--- src/rtl/adc4_selftrig.sv ---
// Four-channel self-trigger: per-channel baseline tracking, threshold discriminator
// with hold-off and hit counters, plus raw data re-aligned to the trigger.

module adc4_selftrig_ch #(
  parameter int BLSHIFT = 4,
  parameter int HOLDOFF = 16,
  parameter int CNT_W   = 16
) (
  input  logic             gclk,
  input  logic             grst_n,
  input  logic             s1_vld,
  input  logic             s2_vld,
  input  logic [11:0]      s1,
  input  logic             enb,
  input  logic             inv,
  input  logic [11:0]      thr,
  input  logic             cnt_enb,
  input  logic             cnt_reset,
  output logic             trig_nxt,
  output logic             trig,
  output logic             above,
  output logic [CNT_W-1:0] hit_cnt
);
  typedef enum logic [1:0] {IDLE, ABOVE, HOLD} state_t;
  localparam int AW = 12 + BLSHIFT;
  localparam int HW = $clog2(HOLDOFF + 1);

  state_t              state, nxt;
  logic [AW-1:0]       acc;
  logic                init;
  logic [11:0]         bl, bl_eff;
  logic signed [12:0]  diff, amp;
  logic                hit;
  logic [HW-1:0]       hcnt, hcnt_nxt;

  // While the init flag is up the baseline is the sample itself, so the
  // very first sample can never look like a pulse.
  assign bl     = acc[AW-1:BLSHIFT];
  assign bl_eff = init ? s1 : bl;
  assign diff   = $signed({1'b0, s1}) - $signed({1'b0, bl_eff});
  assign hit    = s2_vld && enb && (amp > $signed({1'b0, thr}));

  always_ff @(posedge gclk or negedge grst_n) begin
    if (!grst_n) begin
      acc  <= '0;
      init <= 1'b1;
      amp  <= '0;
    end else begin
      amp <= inv ? -diff : diff;
      if (s1_vld) begin
        if (init) begin
          acc  <= {s1, {BLSHIFT{1'b0}}};
          init <= 1'b0;
        end else if (state == IDLE && enb) begin
          acc <= acc + AW'(s1) - AW'(bl);
        end
      end
    end
  end

  always_ff @(posedge gclk or negedge grst_n) begin
    if (!grst_n) begin
      state <= IDLE;
      hcnt  <= '0;
      trig  <= 1'b0;
    end else begin
      state <= nxt;
      hcnt  <= hcnt_nxt;
      trig  <= trig_nxt;
    end
  end

  always_comb begin
    nxt      = state;
    hcnt_nxt = hcnt;
    if (!enb) begin
      nxt      = IDLE;
      hcnt_nxt = '0;
    end else begin
      case (state)
        IDLE:  if (hit) nxt = ABOVE;
        ABOVE: if (!hit) begin
                 nxt      = HOLD;
                 hcnt_nxt = HW'(HOLDOFF);
               end
        // hits here are ignored on purpose; the count only runs down
        HOLD:  begin
                 hcnt_nxt = hcnt - HW'(1);
                 if (hcnt == HW'(1)) nxt = IDLE;
               end
        default: nxt = IDLE;
      endcase
    end
  end

  always_comb begin
    trig_nxt = (state == IDLE) && (nxt == ABOVE);
    above    = (state == ABOVE);
  end

  always_ff @(posedge gclk or negedge grst_n) begin
    if (!grst_n)                                   hit_cnt <= '0;
    else if (cnt_reset)                            hit_cnt <= '0;
    else if (cnt_enb && trig && (hit_cnt != '1))   hit_cnt <= hit_cnt + CNT_W'(1);
  end
endmodule

module adc4_selftrig #(
  parameter int BLSHIFT = 4,
  parameter int HOLDOFF = 16,
  parameter int CNT_W   = 16   // hit counter width, at most 16
) (
  input  logic        CLK,
  input  logic        reset_n,
  input  logic [47:0] DIN,
  input  logic [3:0]  ch_enb,
  input  logic [3:0]  ch_inv,
  input  logic [11:0] thr,
  input  logic [3:0]  trig_mask,
  input  logic        cnt_reset,
  input  logic        cnt_enb,
  input  logic [1:0]  cnt_sel,
  output logic [47:0] DOUT,
  output logic        TRIG,
  output logic [3:0]  ch_trig,
  output logic [3:0]  ch_above,
  output logic [15:0] cnt_out
);
  localparam int NUM_LANES = 4;
  localparam int VEC_W     = 12;
  localparam int STAGES    = 1;

  logic [NUM_LANES-1:0][VEC_W-1:0] s1, d2, d3;
  logic [STAGES:0]                 vld_pipe;
  logic [NUM_LANES-1:0]            trig_nxt;
  logic [NUM_LANES-1:0][CNT_W-1:0] hit_cnt;

  // s1 doubles as the first DOUT delay stage
  always_ff @(posedge CLK or negedge reset_n) begin
    if (!reset_n) begin
      s1       <= '0;
      d2       <= '0;
      d3       <= '0;
      vld_pipe <= '0;
      TRIG     <= 1'b0;
      cnt_out  <= '0;
    end else begin
      s1       <= DIN;
      d2       <= s1;
      d3       <= d2;
      vld_pipe <= {vld_pipe[STAGES-1:0], 1'b1};
      TRIG     <= |(trig_nxt & trig_mask);
      cnt_out  <= 16'(hit_cnt[cnt_sel]);
    end
  end

  assign DOUT = d3;

  for (genvar k = 0; k < NUM_LANES; k++) begin : g_ch
    adc4_selftrig_ch #(
      .BLSHIFT(BLSHIFT),
      .HOLDOFF(HOLDOFF),
      .CNT_W  (CNT_W)
    ) u_ch (
      .gclk     (CLK),
      .grst_n   (reset_n),
      .s1_vld   (vld_pipe[0]),
      .s2_vld   (vld_pipe[1]),
      .s1       (s1[k]),
      .enb      (ch_enb[k]),
      .inv      (ch_inv[k]),
      .thr      (thr),
      .cnt_enb  (cnt_enb),
      .cnt_reset(cnt_reset),
      .trig_nxt (trig_nxt[k]),
      .trig     (ch_trig[k]),
      .above    (ch_above[k]),
      .hit_cnt  (hit_cnt[k])
    );
  end
endmodule

--- config.mk ---
export PLATFORM = ihp-sg13g2
export DESIGN_NAME = adc4_selftrig
export DESIGN_NICKNAME = d
export VERILOG_FILES = /design/src/rtl/adc4_selftrig.sv
export SDC_FILE = /design/constraint.sdc
export NUM_CORES = 1
export LEC_CHECK = 0
export ABC_CLOCK_PERIOD_IN_PS = 3000
export BUFFER_PORTS_ARGS = -buffer_cell sg13g2_buf_2
export CAP_MARGIN = 20
export CORE_UTILIZATION = 35
export CTS_CLUSTER_DIAMETER = 150
export DETAILED_ROUTE_END_ITERATION = 7
export GPL_TIMING_DRIVEN = 0
export PLACE_DENSITY = 0.62
export SETUP_SLACK_MARGIN = 0.02
export SLEW_MARGIN = 20
export SYNTH_ARGS = -nofsm -noshare
export SYNTH_HDL_FRONTEND = slang
export SYNTH_HIERARCHICAL = 1
export SYNTH_SLANG_ARGS = --single-unit
--- constraint.sdc ---
create_clock -name CLK -period 3 [get_ports CLK]
set_input_delay 0.6 -clock CLK [delete_from_list [all_inputs] [get_ports CLK]]
set_output_delay 0.6 -clock CLK [all_outputs]
set_load 0.01 [all_outputs]
==> run metrics, run 1 <==
outcome=finished, final reports clean; clk sinks=approximately 380; yosys warns=7; unrepaired setup endpoints after global routing=false; die area=about 150,000 sq um; critical path class=register to register; pwr dens=between 400 and 500 nW/um^2; # setup viols final=0; I/O pin total=around 150; Yosys top cell area share=a little over two fifths; Worst Setup Start Kind=register; gr busiest metal=Metal2; Post-CTS Hold Buffers=0; Die Span X=391 microns; reg2reg setup slack=0.27 ns; ANT cells=0; clock buffer depth=3; Clock Tree Root=buf_16; antenna-violating nets left=0; final period demand of the worst path=about 2.7 ns; largest cells by area after synthesis=dfrbpq_1, xnor2_1, o21ai_1; Synth Instances=2,992; nets@finish=3,450; GR Overflow Total=0; Critical Path AT=around 2.9 ns; Num CTS Buffers=between 50 and 60; max-fanout violation count=0; fraction of layout cells with a size suffix above 1=around 8%; Rows=93; post-DP HPWL=roughly 74,000 microns; routing usage on Metal3=12.8%; Setup crit end kind=register; top_reg_cell synth=dfrbpq_1; multi-input gate area in the final layout=23,300 sq um; GPL Wtd Cong=slightly below 0.5; max cap viols=0; setup TNS=0 ns; # Taps=0; gr usage total=between 7 and 8%; initial antenna violation count=0; DR vias/cell=6.42; Die Y-Extent=roughly 400 microns; Final Max Slew Viols=0; Metal4 routed WL=2610 microns; Critical Path RT=3.14 ns; detailed-router iteration count before antenna repair=5; vias=~22,000; Metal4 Track Usage GR=0.0877%; Clock H-tree levels=3; final count of hold timing violations=0; Mapped Avg Cell Area=between 10 and 15 sq um; Port Buffer Count=approximately 140; Routed WL per cell=about 28 microns; Seq cells post-synth=about 380; Metal3 routed WL=about 43,000 microns; Metal2 GRT Util=between 10% and 20%; register area share after synthesis=a little over two fifths; Area Growth Syn to Fin=11.8%; Worst Path Max Fanout=8; post-route clock period utilization=slightly above 90%; DRT Metal2 WL=~50,000 microns; syn_nets=around 3,100; leakage=a little under 5000 nW; Starting Density=a little over a third; clock skew=approximately 0.0068 ns; vias in the first global route=~21,000; VDD IR max=around 17 mV; global-route wire length before repair=roughly 150,000 microns; slew margin rel.=82.8%; commonest cells after routing, fill and taps aside=dfrbpq_1, buf_1, nor2_1, nand2_1, o21ai_1; cell taking the most area after synthesis=dfrbpq_1; worst slew pin tran=~0.43 ns; fill count=about 8,000; CTS tree=built; Routed WL=roughly 95,000 microns; fmax=roughly 370 MHz; HP Class=register to register; largest net degree at the start of global routing=9; Reg area=between 15,000 and 20,000 sq um; Residual DRC=0; commonest non-fill, non-tap cell in the layout=dfrbpq_1; later-pin clock latency in the skew report=between 0.2 and 0.3 ns; core box area=approximately 130,000 sq um; Clock transition at path regs=0.03 ns; synthesized area=44,400 sq um; Synth cell types=37; Power Total=between 20 and 25 mW; initial drt markers=~1,300
## where the power goes
part	internal [mW]	total, mW	switching (mW)
clock network	2.81	4.36	1.55
logic	4.38	10.0	5.66
registers	8.04	8.38	0.339
total	15.2	22.8	7.55
## routing by layer
layer,vias up,part of all wire [%]
Metal5,-,0.014
Metal3,444,45
Metal1,11300,-
Metal2,9913,52
Metal4,2,2.8
## critical path, stage by stage (launching register included)
cell	delay [ns]
dfrbpq_1	0.17
buf_2	0.08
buf_1	0.17
nor2b_1	0.15
nor2_2	0.17
xor2_1	0.14
a221oi_1	0.09
a221oi_1	0.16
buf_2	0.14
a21o_2	0.14
nand4_1	0.16
a22oi_1	0.13
buf_4	0.13
nand3_1	0.16
a21o_2	0.21
mux2_1	0.13
mux2_1	0.13
a221oi_1	0.11
## what timing repair did
action,CTS,global route
gates resized for setup,0,1
setup buffers,0,5
endpoints found under the setup margin,0,4
## cell usage after synthesis, types with 3 or more instances
master	instances
buf_4	10
nor3_1	92
o21ai_1	258
nor4_1	34
nor4_2	9
xor2_1	122
and2_1	79
a21oi_1	203
buf_1	148
nand2_1	291
a22oi_1	80
a221oi_1	48
nor2_1	313
nand2b_1	95
a21oi_2	3
nand4_1	31
mux4_1	16
and4_1	21
and3_1	31
buf_8	11
nand3b_1	18
dfrbpq_1	379
or3_1	14
nor2b_1	94
xnor2_1	177
nand3_1	105
buf_2	22
a21o_1	55
nand2_2	6
mux2_1	45
or2_1	32
inv_1	143
## through the flow
stage | util, % | instances | setup WS (ns) | area (sq um) | hold slack (ns)
2_1_floorplan | - | 2992 | 0.644 | 44400 | 0.184
5_1_grt | 39.7 | 3371 | 0.0850 | 49600 | 0.186
3_3_place_gp | 36.5 | 3134 | -3.00 | 45700 | 0.184
4_1_cts | 39.7 | 3366 | 0.117 | 49600 | 0.183
6_report | 39.7 | 3371 | 0.274 | 49600 | 0.189
3_5_place_dp | 37.6 | 3308 | 0.171 | 47000 | 0.184
## layout make-up
| class | instances | share of cell area, % |
|---|---|---|
| Multi-Input combinational cell | 2276 | 46.9 |
| Sequential cell | 379 | 37.4 |
| Clock buffer | 58 | 5.30 |
| Timing Repair Buffer | 321 | 5.21 |
| Buffer | 193 | 3.56 |
| Inverter | 143 | 1.57 |
| Tie cell | 1 | 0.0146 |
## cells by family (layout without fill, tap and decap cells)
family,Yosys count,count (layout),synth area share [%]
flops,379,379,41.8
mux,61,61,3.21
xor+xnor,299,299,9.77
simple gates,1267,1267,24.8
compound gates,649,649,14.7
buf+inv,336,715,5.74
other cells,1,1,0.0163
## registers in the layout, indices dropped and copies added, names as in the netlist, 4 cells and up
| name | cells |
|---|---|
| DOUT | 48 |
| cnt_out | 16 |
| d2 | 48 |
| g_ch.u_ch/acc | 64 |
| g_ch.u_ch/amp | 52 |
| g_ch.u_ch/hcnt | 20 |
| g_ch.u_ch/hit_cnt | 64 |
| g_ch.u_ch/init | 4 |
| g_ch.u_ch/state | 8 |
| g_ch.u_ch/trig | 4 |
| s1 | 48 |
## worst paths after layout
path	cells past startpoint	endpoint	from
worst max-delay path	17	g_ch[0].u_ch/acc[13]	g_ch[0].u_ch/acc[7]
worst min-delay path	0	DOUT[4]	d2[4]
min in group asynchronous	3	g_ch[2].u_ch/acc[1]	reset_n
max in group asynchronous	7	DOUT[44]	reset_n
worst max register to register	17	g_ch[0].u_ch/acc[13]	g_ch[0].u_ch/acc[7]
worst min register to register	0	DOUT[4]	d2[4]
No activity file was read; power rests on OpenSTA's default activity.
==> run 2, diff against run 1 <==
ABC_CLOCK_PERIOD_IN_PS = 2500   (was 3000)
MAX_ROUTING_LAYER = Metal4   (was not set)
PLACE_DENSITY = 0.64   (was 0.62)
clock period = 2.5 ns   (was 3 ns; I/O delays follow)
==> run metrics, run 2 (synthesis gave the netlist of run 1 again) <==
detailed-router iteration count before antenna repair=5 (unchanged); Critical R2R Launch=s1[1]; Critical Path, Cell by Cell=buf_8 > xnor2_1 > xnor2_1 > o21ai_1 > a221oi_1 > a221oi_1 > buf_2 > a21o_2 > nand3_1 > buf_4 > a22oi_1 > buf_4 > nand3_1 > a21o_2 > mux2_1 > mux2_1 > a221oi_1; Residual DRC=0 (unchanged); Final Max Slew Viols=0 (unchanged); VDD IR max=18.8 mV (+11%); Seq pwr share=35.9% (-0.9 points); gr usage total=10.9% (+3.0 points); nets@finish=3,527 (+2.2%); global-route wire length before repair=146,000 microns (+0.12%); fin worst setup slack=0.00367 ns (-0.270 ns); ANT cells=0 (unchanged); GR Overflow Total=0 (unchanged); Die Span X=391 microns (unchanged); Critical Path AT=2.64 ns (-0.23 ns); # setup viols final=0 (unchanged); Num CTS Buffers=57 (unchanged); r2r endpoint=g_ch[0].u_ch/acc[13]; post-route clock period utilization=99.9% (+9.0 points); vias in the first global route=21,600 (+1.0%); max-fanout violation count=0 (unchanged); Clock H-tree levels=3 (unchanged); crit-path max cell delay=0.20 ns (about the same); leakage=4920 nW (-0.84%); HP Class=register to register; Critical path origin=s1[1]; GPL Wtd Cong=0.616 (+26%); Buf/Inv on CP=4 (unchanged); Worst Path Max Fanout=6 (-2); Starting Density=35.5% (unchanged); sw frac=33.3% (+0.17 points); net load switching power=9.34 mW (+24%); hold endpoint=DOUT[43]; DP Worst Slack=-0.327 ns (-0.497 ns); Rows=93 (unchanged); worst r2r path cells=17 (unchanged); Routed WL=95,400 microns (+0.86%); I/O pin total=151 (unchanged); Clock transition at path regs=0.03 ns (about the same); worst slew pin tran=0.373 ns (-0.0588 ns); multi-input gate area in the final layout=23,500 sq um (+0.72%); outcome=finished, final reports clean; fmax=401 MHz (+9.2%); Routed WL per cell=27.7 microns (-1.4%); max cap viols=0 (unchanged); later-pin clock latency in the skew report=0.29 ns (about the same); Internal Power=18.7 mW (+23%); pwr dens=556 nW/um^2 (+21%); post-route cell area=50,400 sq um (+1.6%); antenna-violating nets left=0 (unchanged); # Taps=0 (unchanged); critical path class=register to register; Die Y-Extent=391 microns (unchanged); Reg area=18,600 sq um (about the same); commonest non-fill, non-tap cell in the layout=buf_1; initial antenna violation count=1 (+1); slew margin rel.=85.1% (+2.3 points); clock skew=0.0110 ns (+0.00423 ns); reg2reg setup slack=0.004 ns (-0.27 ns); fill count=7,837 (-0.58%); Area Growth Syn to Fin=13.5%; Hold Path Origin=d2[43]; initial drt markers=1,114 (-14%); post-DP HPWL=73,300 microns (-0.61%); fraction of layout cells with a size suffix above 1=9.16% (+1.2 points); Setup crit end kind=register; crit-path leading delay family=compound AO/OA/AOI/OAI gates; unrepaired setup endpoints after global routing=true; Critical Path RT=2.64 ns (-0.50 ns); clk sinks=379 (unchanged); placed cell areas=46,900 sq um (about the same); CTS tree=built; final period demand of the worst path=2.50 ns (-0.230 ns); DR vias/cell=6.41 (-0.20%); clock buffer depth=3 (unchanged); Worst Setup Start Kind=register; core box area=125,000 sq um (unchanged); die area=153,000 sq um (unchanged); Logic pwr share=45.6% (+1.5 points); commonest cells after routing, fill and taps aside=buf_1, dfrbpq_1, nor2_1, nand2_1, o21ai_1; Clock Tree Root=buf_16; clock group share of total power=18.5% (-0.6 points); worst hold path depth=0 (unchanged); Port Buffer Count=142 (unchanged); final core utilization=40.3% (+0.62 points); largest registers=g_ch.u_ch/acc x64, g_ch.u_ch/hit_cnt x64, g_ch.u_ch/amp x52; largest net degree at the start of global routing=9 (unchanged); cell mode on critical path=a221oi_1; CP max stage cell=dfrbpq_2; final count of hold timing violations=0 (unchanged); vias=22,100 (+2.1%)
-- run 2: cell count changes in the layout (fill, tap and decap cells not counted), moves of 4 or more --
cell,before,now
buf_1,327,382
buf_4,10,14
buf_2,164,182
nor4_2,9,19
a21oi_1,203,196
a21oi_2,3,10
nor4_1,34,24
-- run 2: worst reg2reg max path, delay by kind of cell, from the launching register on --
| kind | cells | stage delay [ns] |
|---|---|---|
| AOI/OAI and AO/OA | 7 | 1.00 |
| buffers and inverters | 4 | 0.43 |
| muxes | 2 | 0.27 |
| xor gates and xnor gates | 2 | 0.24 |
| and+or+nand+nor | 2 | 0.21 |
| DFF | 1 | 0.20 |
-- run 2: cell type report --
class	instances	area share, %
plain buffers	193	3.53
clock buffers	58	5.18
clock inverters	1	0.0144
inverters	143	1.55
multi-input cells	2276	46.5
flip-flops and latches	379	36.8
tie cells	1	0.0144
repair buffers	398	6.34
-- run 2: worst max path at each step --
stage,cells after the start,slack (ns),to
6_report,17,0.004,g_ch[0].u_ch/acc[13]
5_1_grt,16,-0.17,g_ch[0].u_ch/acc[13]
4_1_cts,16,-0.02,g_ch[0].u_ch/acc[12]
3_5_place_dp,17,-0.33,g_ch[0].u_ch/acc[12]
3_3_place_gp,1,-3.33,cnt_out[1]
2_1_floorplan,17,0.14,g_ch[0].u_ch/acc[13]
-- run 2: through the flow --
step / hold WS [ns] / TNS (ns) / std cells / power, mW
after floorplan: 0.184 / 0 / 2992 / 19.6
after global placement: 0.184 / -1131.92 / 3134 / 21.8
after detailed placement: 0.184 / -1.48 / 3305 / 22.0
after CTS: 0.182 / -0.0550 / 3397 / 27.5
after global routing: 0.191 / -0.764 / 3449 / 29.7
final: 0.186 / 0 / 3449 / 28.0
-- run 2: what timing repair did --
action                     CTS  global route
setup buffers               33            57
setup endpoints to repair   21            30
pin swaps                   18            35
gates resized for setup     11            32
gates cloned                 0             0
hold buffers                 0             0
-- run 2: power groups by stage --
stage | registers [mW] | clock network, mW | logic (mW)
floorplan | 10.0 | 0 | 9.54
global placement | 10.3 | 0 | 11.5
detailed placement | 10.1 | 0 | 11.8
CTS | 10.1 | 5.29 | 12.2
global route | 10.1 | 5.51 | 14.1
finish | 10.1 | 5.19 | 12.8
-- run 2: per-layer routing --
metal | wire, microns | global-route usage [%] | share of wire (%)
Metal2 | 48000 | 18.5 | 50
Metal3 | 44300 | 13.4 | 46
Metal4 | 3100 | 0.132 | 3.3
Metal5 | 0 | - | 0
==> run 3, diff against run 2 <==
ABC_CLOCK_PERIOD_IN_PS = 3200   (was 2500)
PLACE_DENSITY = 0.62   (was 0.64)
REMOVE_ABC_BUFFERS = 1   (was not set)
clock period = 3.2 ns   (was 2.5 ns; I/O delays follow)
==> run metrics, run 3 (synthesis gave the netlist of run 1 again) <==
outcome=finished, final reports clean; DP Worst Slack=-0.0402 ns (+0.286 ns); Clock H-tree levels=3 (unchanged); core box area=125,000 sq um (unchanged); post-route clock period utilization=90.0% (-9.9 points); DR vias/cell=6.45 (+0.64%); Routed WL per cell=28.3 microns (+2.3%); GR Overflow Total=0 (unchanged); Die Span X=391 microns (unchanged); clk sinks=379 (unchanged); Routed WL=92,000 microns (-3.5%); fin worst setup slack=0.321 ns (+0.318 ns); fraction of layout cells with a size suffix above 1=7.44% (-1.7 points); initial drt markers=1,065 (-4.4%); vias in the first global route=20,900 (-3.1%); Post-CTS Hold Buffers=0 (unchanged); Port Buffer Count=150 (+5.6%); commonest cells after routing, fill and taps aside=dfrbpq_1, nor2_1, nand2_1, o21ai_1, buf_1; post-route cell area=48,800 sq um (-3.3%); gr usage total=10.5% (-0.38 points); final count of hold timing violations=0 (unchanged); clock buffer depth=3 (unchanged); Clock Tree Root=buf_16; Metal4 routed WL=1810 microns (-42%); Num CTS Buffers=58 (+1.8%); vias=21,000 (-5.1%); CTS tree=built; I/O pin total=151 (unchanged); Critical Path, Cell by Cell=buf_1 > xnor2_1 > xnor2_1 > o21ai_1 > a221oi_1 > a221oi_1 > buf_2 > a21o_2 > nand4_1 > a22oi_1 > buf_2 > nand3_1 > a21o_2 > mux2_1 > mux2_1 > a221oi_1; leakage=5000 nW (+1.7%); Area Growth Syn to Fin=9.82%; Setup crit end kind=register; Post-Layout Cell Count=3,253 (-5.7%); Clock transition at path regs=0.03 ns (about the same); setup TNS=0 ns (unchanged); Rows=93 (unchanged); final core utilization=39.0% (-1.3 points); placed cell areas=45,600 sq um (-2.8%); detailed-router iteration count before antenna repair=5 (unchanged); Critical Path RT=3.36 ns (+0.72 ns); largest registers=g_ch.u_ch/acc x64, g_ch.u_ch/hit_cnt x64, g_ch.u_ch/amp x52; commonest non-fill, non-tap cell in the layout=dfrbpq_1; fmax=347 MHz (-13%); initial antenna violation count=0 (-1); pwr dens=443 nW/um^2 (-20%); Metal3 routed WL=42,800 microns (-3.5%); max-fanout violation count=0 (unchanged); nets@finish=3,322 (-5.8%); CP max stage cell=xnor2_1; Residual DRC=0 (unchanged); critical path class=register to register; largest net degree at the start of global routing=9 (unchanged); Critical Path AT=3.03 ns (+0.39 ns); worst slew pin tran=0.450 ns (+0.0769 ns); DRT Metal2 WL=47,500 microns (-1.1%); # setup viols final=0 (unchanged); HP Class=register to register; Worst Path Max Fanout=8 (+2); Die Y-Extent=391 microns (unchanged); VDD IR max=15.1 mV (-20%); max cap viols=0 (unchanged); GPL Wtd Cong=0.589 (-4.4%); cell mode on critical path=a221oi_1; Worst Setup Start Kind=register; die area=153,000 sq um (unchanged); Final Max Slew Viols=0 (unchanged); slew margin rel.=82.1% (-3.1 points); reg2reg setup slack=0.32 ns (+0.32 ns); Post-Place Cells=3,175 (-3.9%); later-pin clock latency in the skew report=0.30 ns (about the same); post-DP HPWL=70,400 microns (-4.0%); # Taps=0 (unchanged); antenna-violating nets left=0 (unchanged); clock skew=0.0140 ns (+0.00305 ns); global-route wire length before repair=141,000 microns (-3.1%); crit-path max cell delay=0.25 ns (+0.05 ns); ANT cells=0 (unchanged); unrepaired setup endpoints after global routing=false; final period demand of the worst path=2.88 ns (+0.382 ns); Starting Density=35.5% (unchanged)
## run 3: worst max-delay path, delay by kind of cell (launching register included)
| family | cells | cell delay [ns] |
|---|---|---|
| AO/OA/AOI/OAI | 7 | 1.15 |
| multiplexers | 2 | 0.26 |
| AND/OR/NAND/NOR | 2 | 0.30 |
| buffers and inverters | 3 | 0.41 |
| XOR/XNOR | 2 | 0.44 |
| flip-flops | 1 | 0.19 |
## run 3: per-stage QoR
| stage | hold WS [ns] | power [mW] |
|---|---|---|
| final | 0.185 | 21.6 |
| after global routing | 0.183 | 22.9 |
| after CTS | 0.173 | 21.5 |
| after detailed placement | 0.184 | 16.8 |
| after global placement | 0.184 | 16.7 |
| after floorplan | 0.184 | 14.9 |
## run 3: what timing repair did
| item | 4_1_cts | 5_1_grt |
|---|---|---|
| endpoints found under the setup margin | 3 | 4 |
| gates resized for setup | 0 | 0 |
| pin swaps | 1 | 2 |
| hold endpoints to repair | 0 | 0 |
| setup buffers | 2 | 7 |
## run 3: path summary, 6_finish.rpt
kind / from / end / cells past startpoint
worst max register to register: s1[1] / g_ch[0].u_ch/acc[13] / 16
worst min-delay path: d2[34] / DOUT[34] / 0
worst max-delay path: s1[1] / g_ch[0].u_ch/acc[13] / 16
worst min register to register: d2[34] / DOUT[34] / 0
max in group asynchronous: reset_n / DOUT[34] / 7
min in group asynchronous: reset_n / s1[6] / 3
## run 3: per-layer routing
metal	track usage (%)	vias up	share of wire, %
Metal5	-	-	0
Metal4	0.00823	0	2.0
Metal3	12.9	345	46
Metal2	18.0	9607	52
Metal1	-	11000	-
## run 3: where the power goes
| part | internal [mW] | switching [mW] | total, mW |
|---|---|---|---|
| sequential | 7.54 | 0.487 | 8.03 |
| clock | 3.04 | 1.54 | 4.58 |
| combinational | 3.93 | 5.07 | 9.01 |
| total | 14.5 | 7.10 | 21.6 |
## run 3: layout make-up
| type | count | area, sq um |
|---|---|---|
| timing repair buffer | 385 | 3080 |
| inverter | 143 | 778 |
| sequential | 379 | 18600 |
| clock inverter | 2 | 12.7 |
| tie | 1 | 7.26 |
| clock buffer | 67 | 3040 |
| fill | 7915 | 76300 |
| multi-input combinational | 2276 | 23300 |
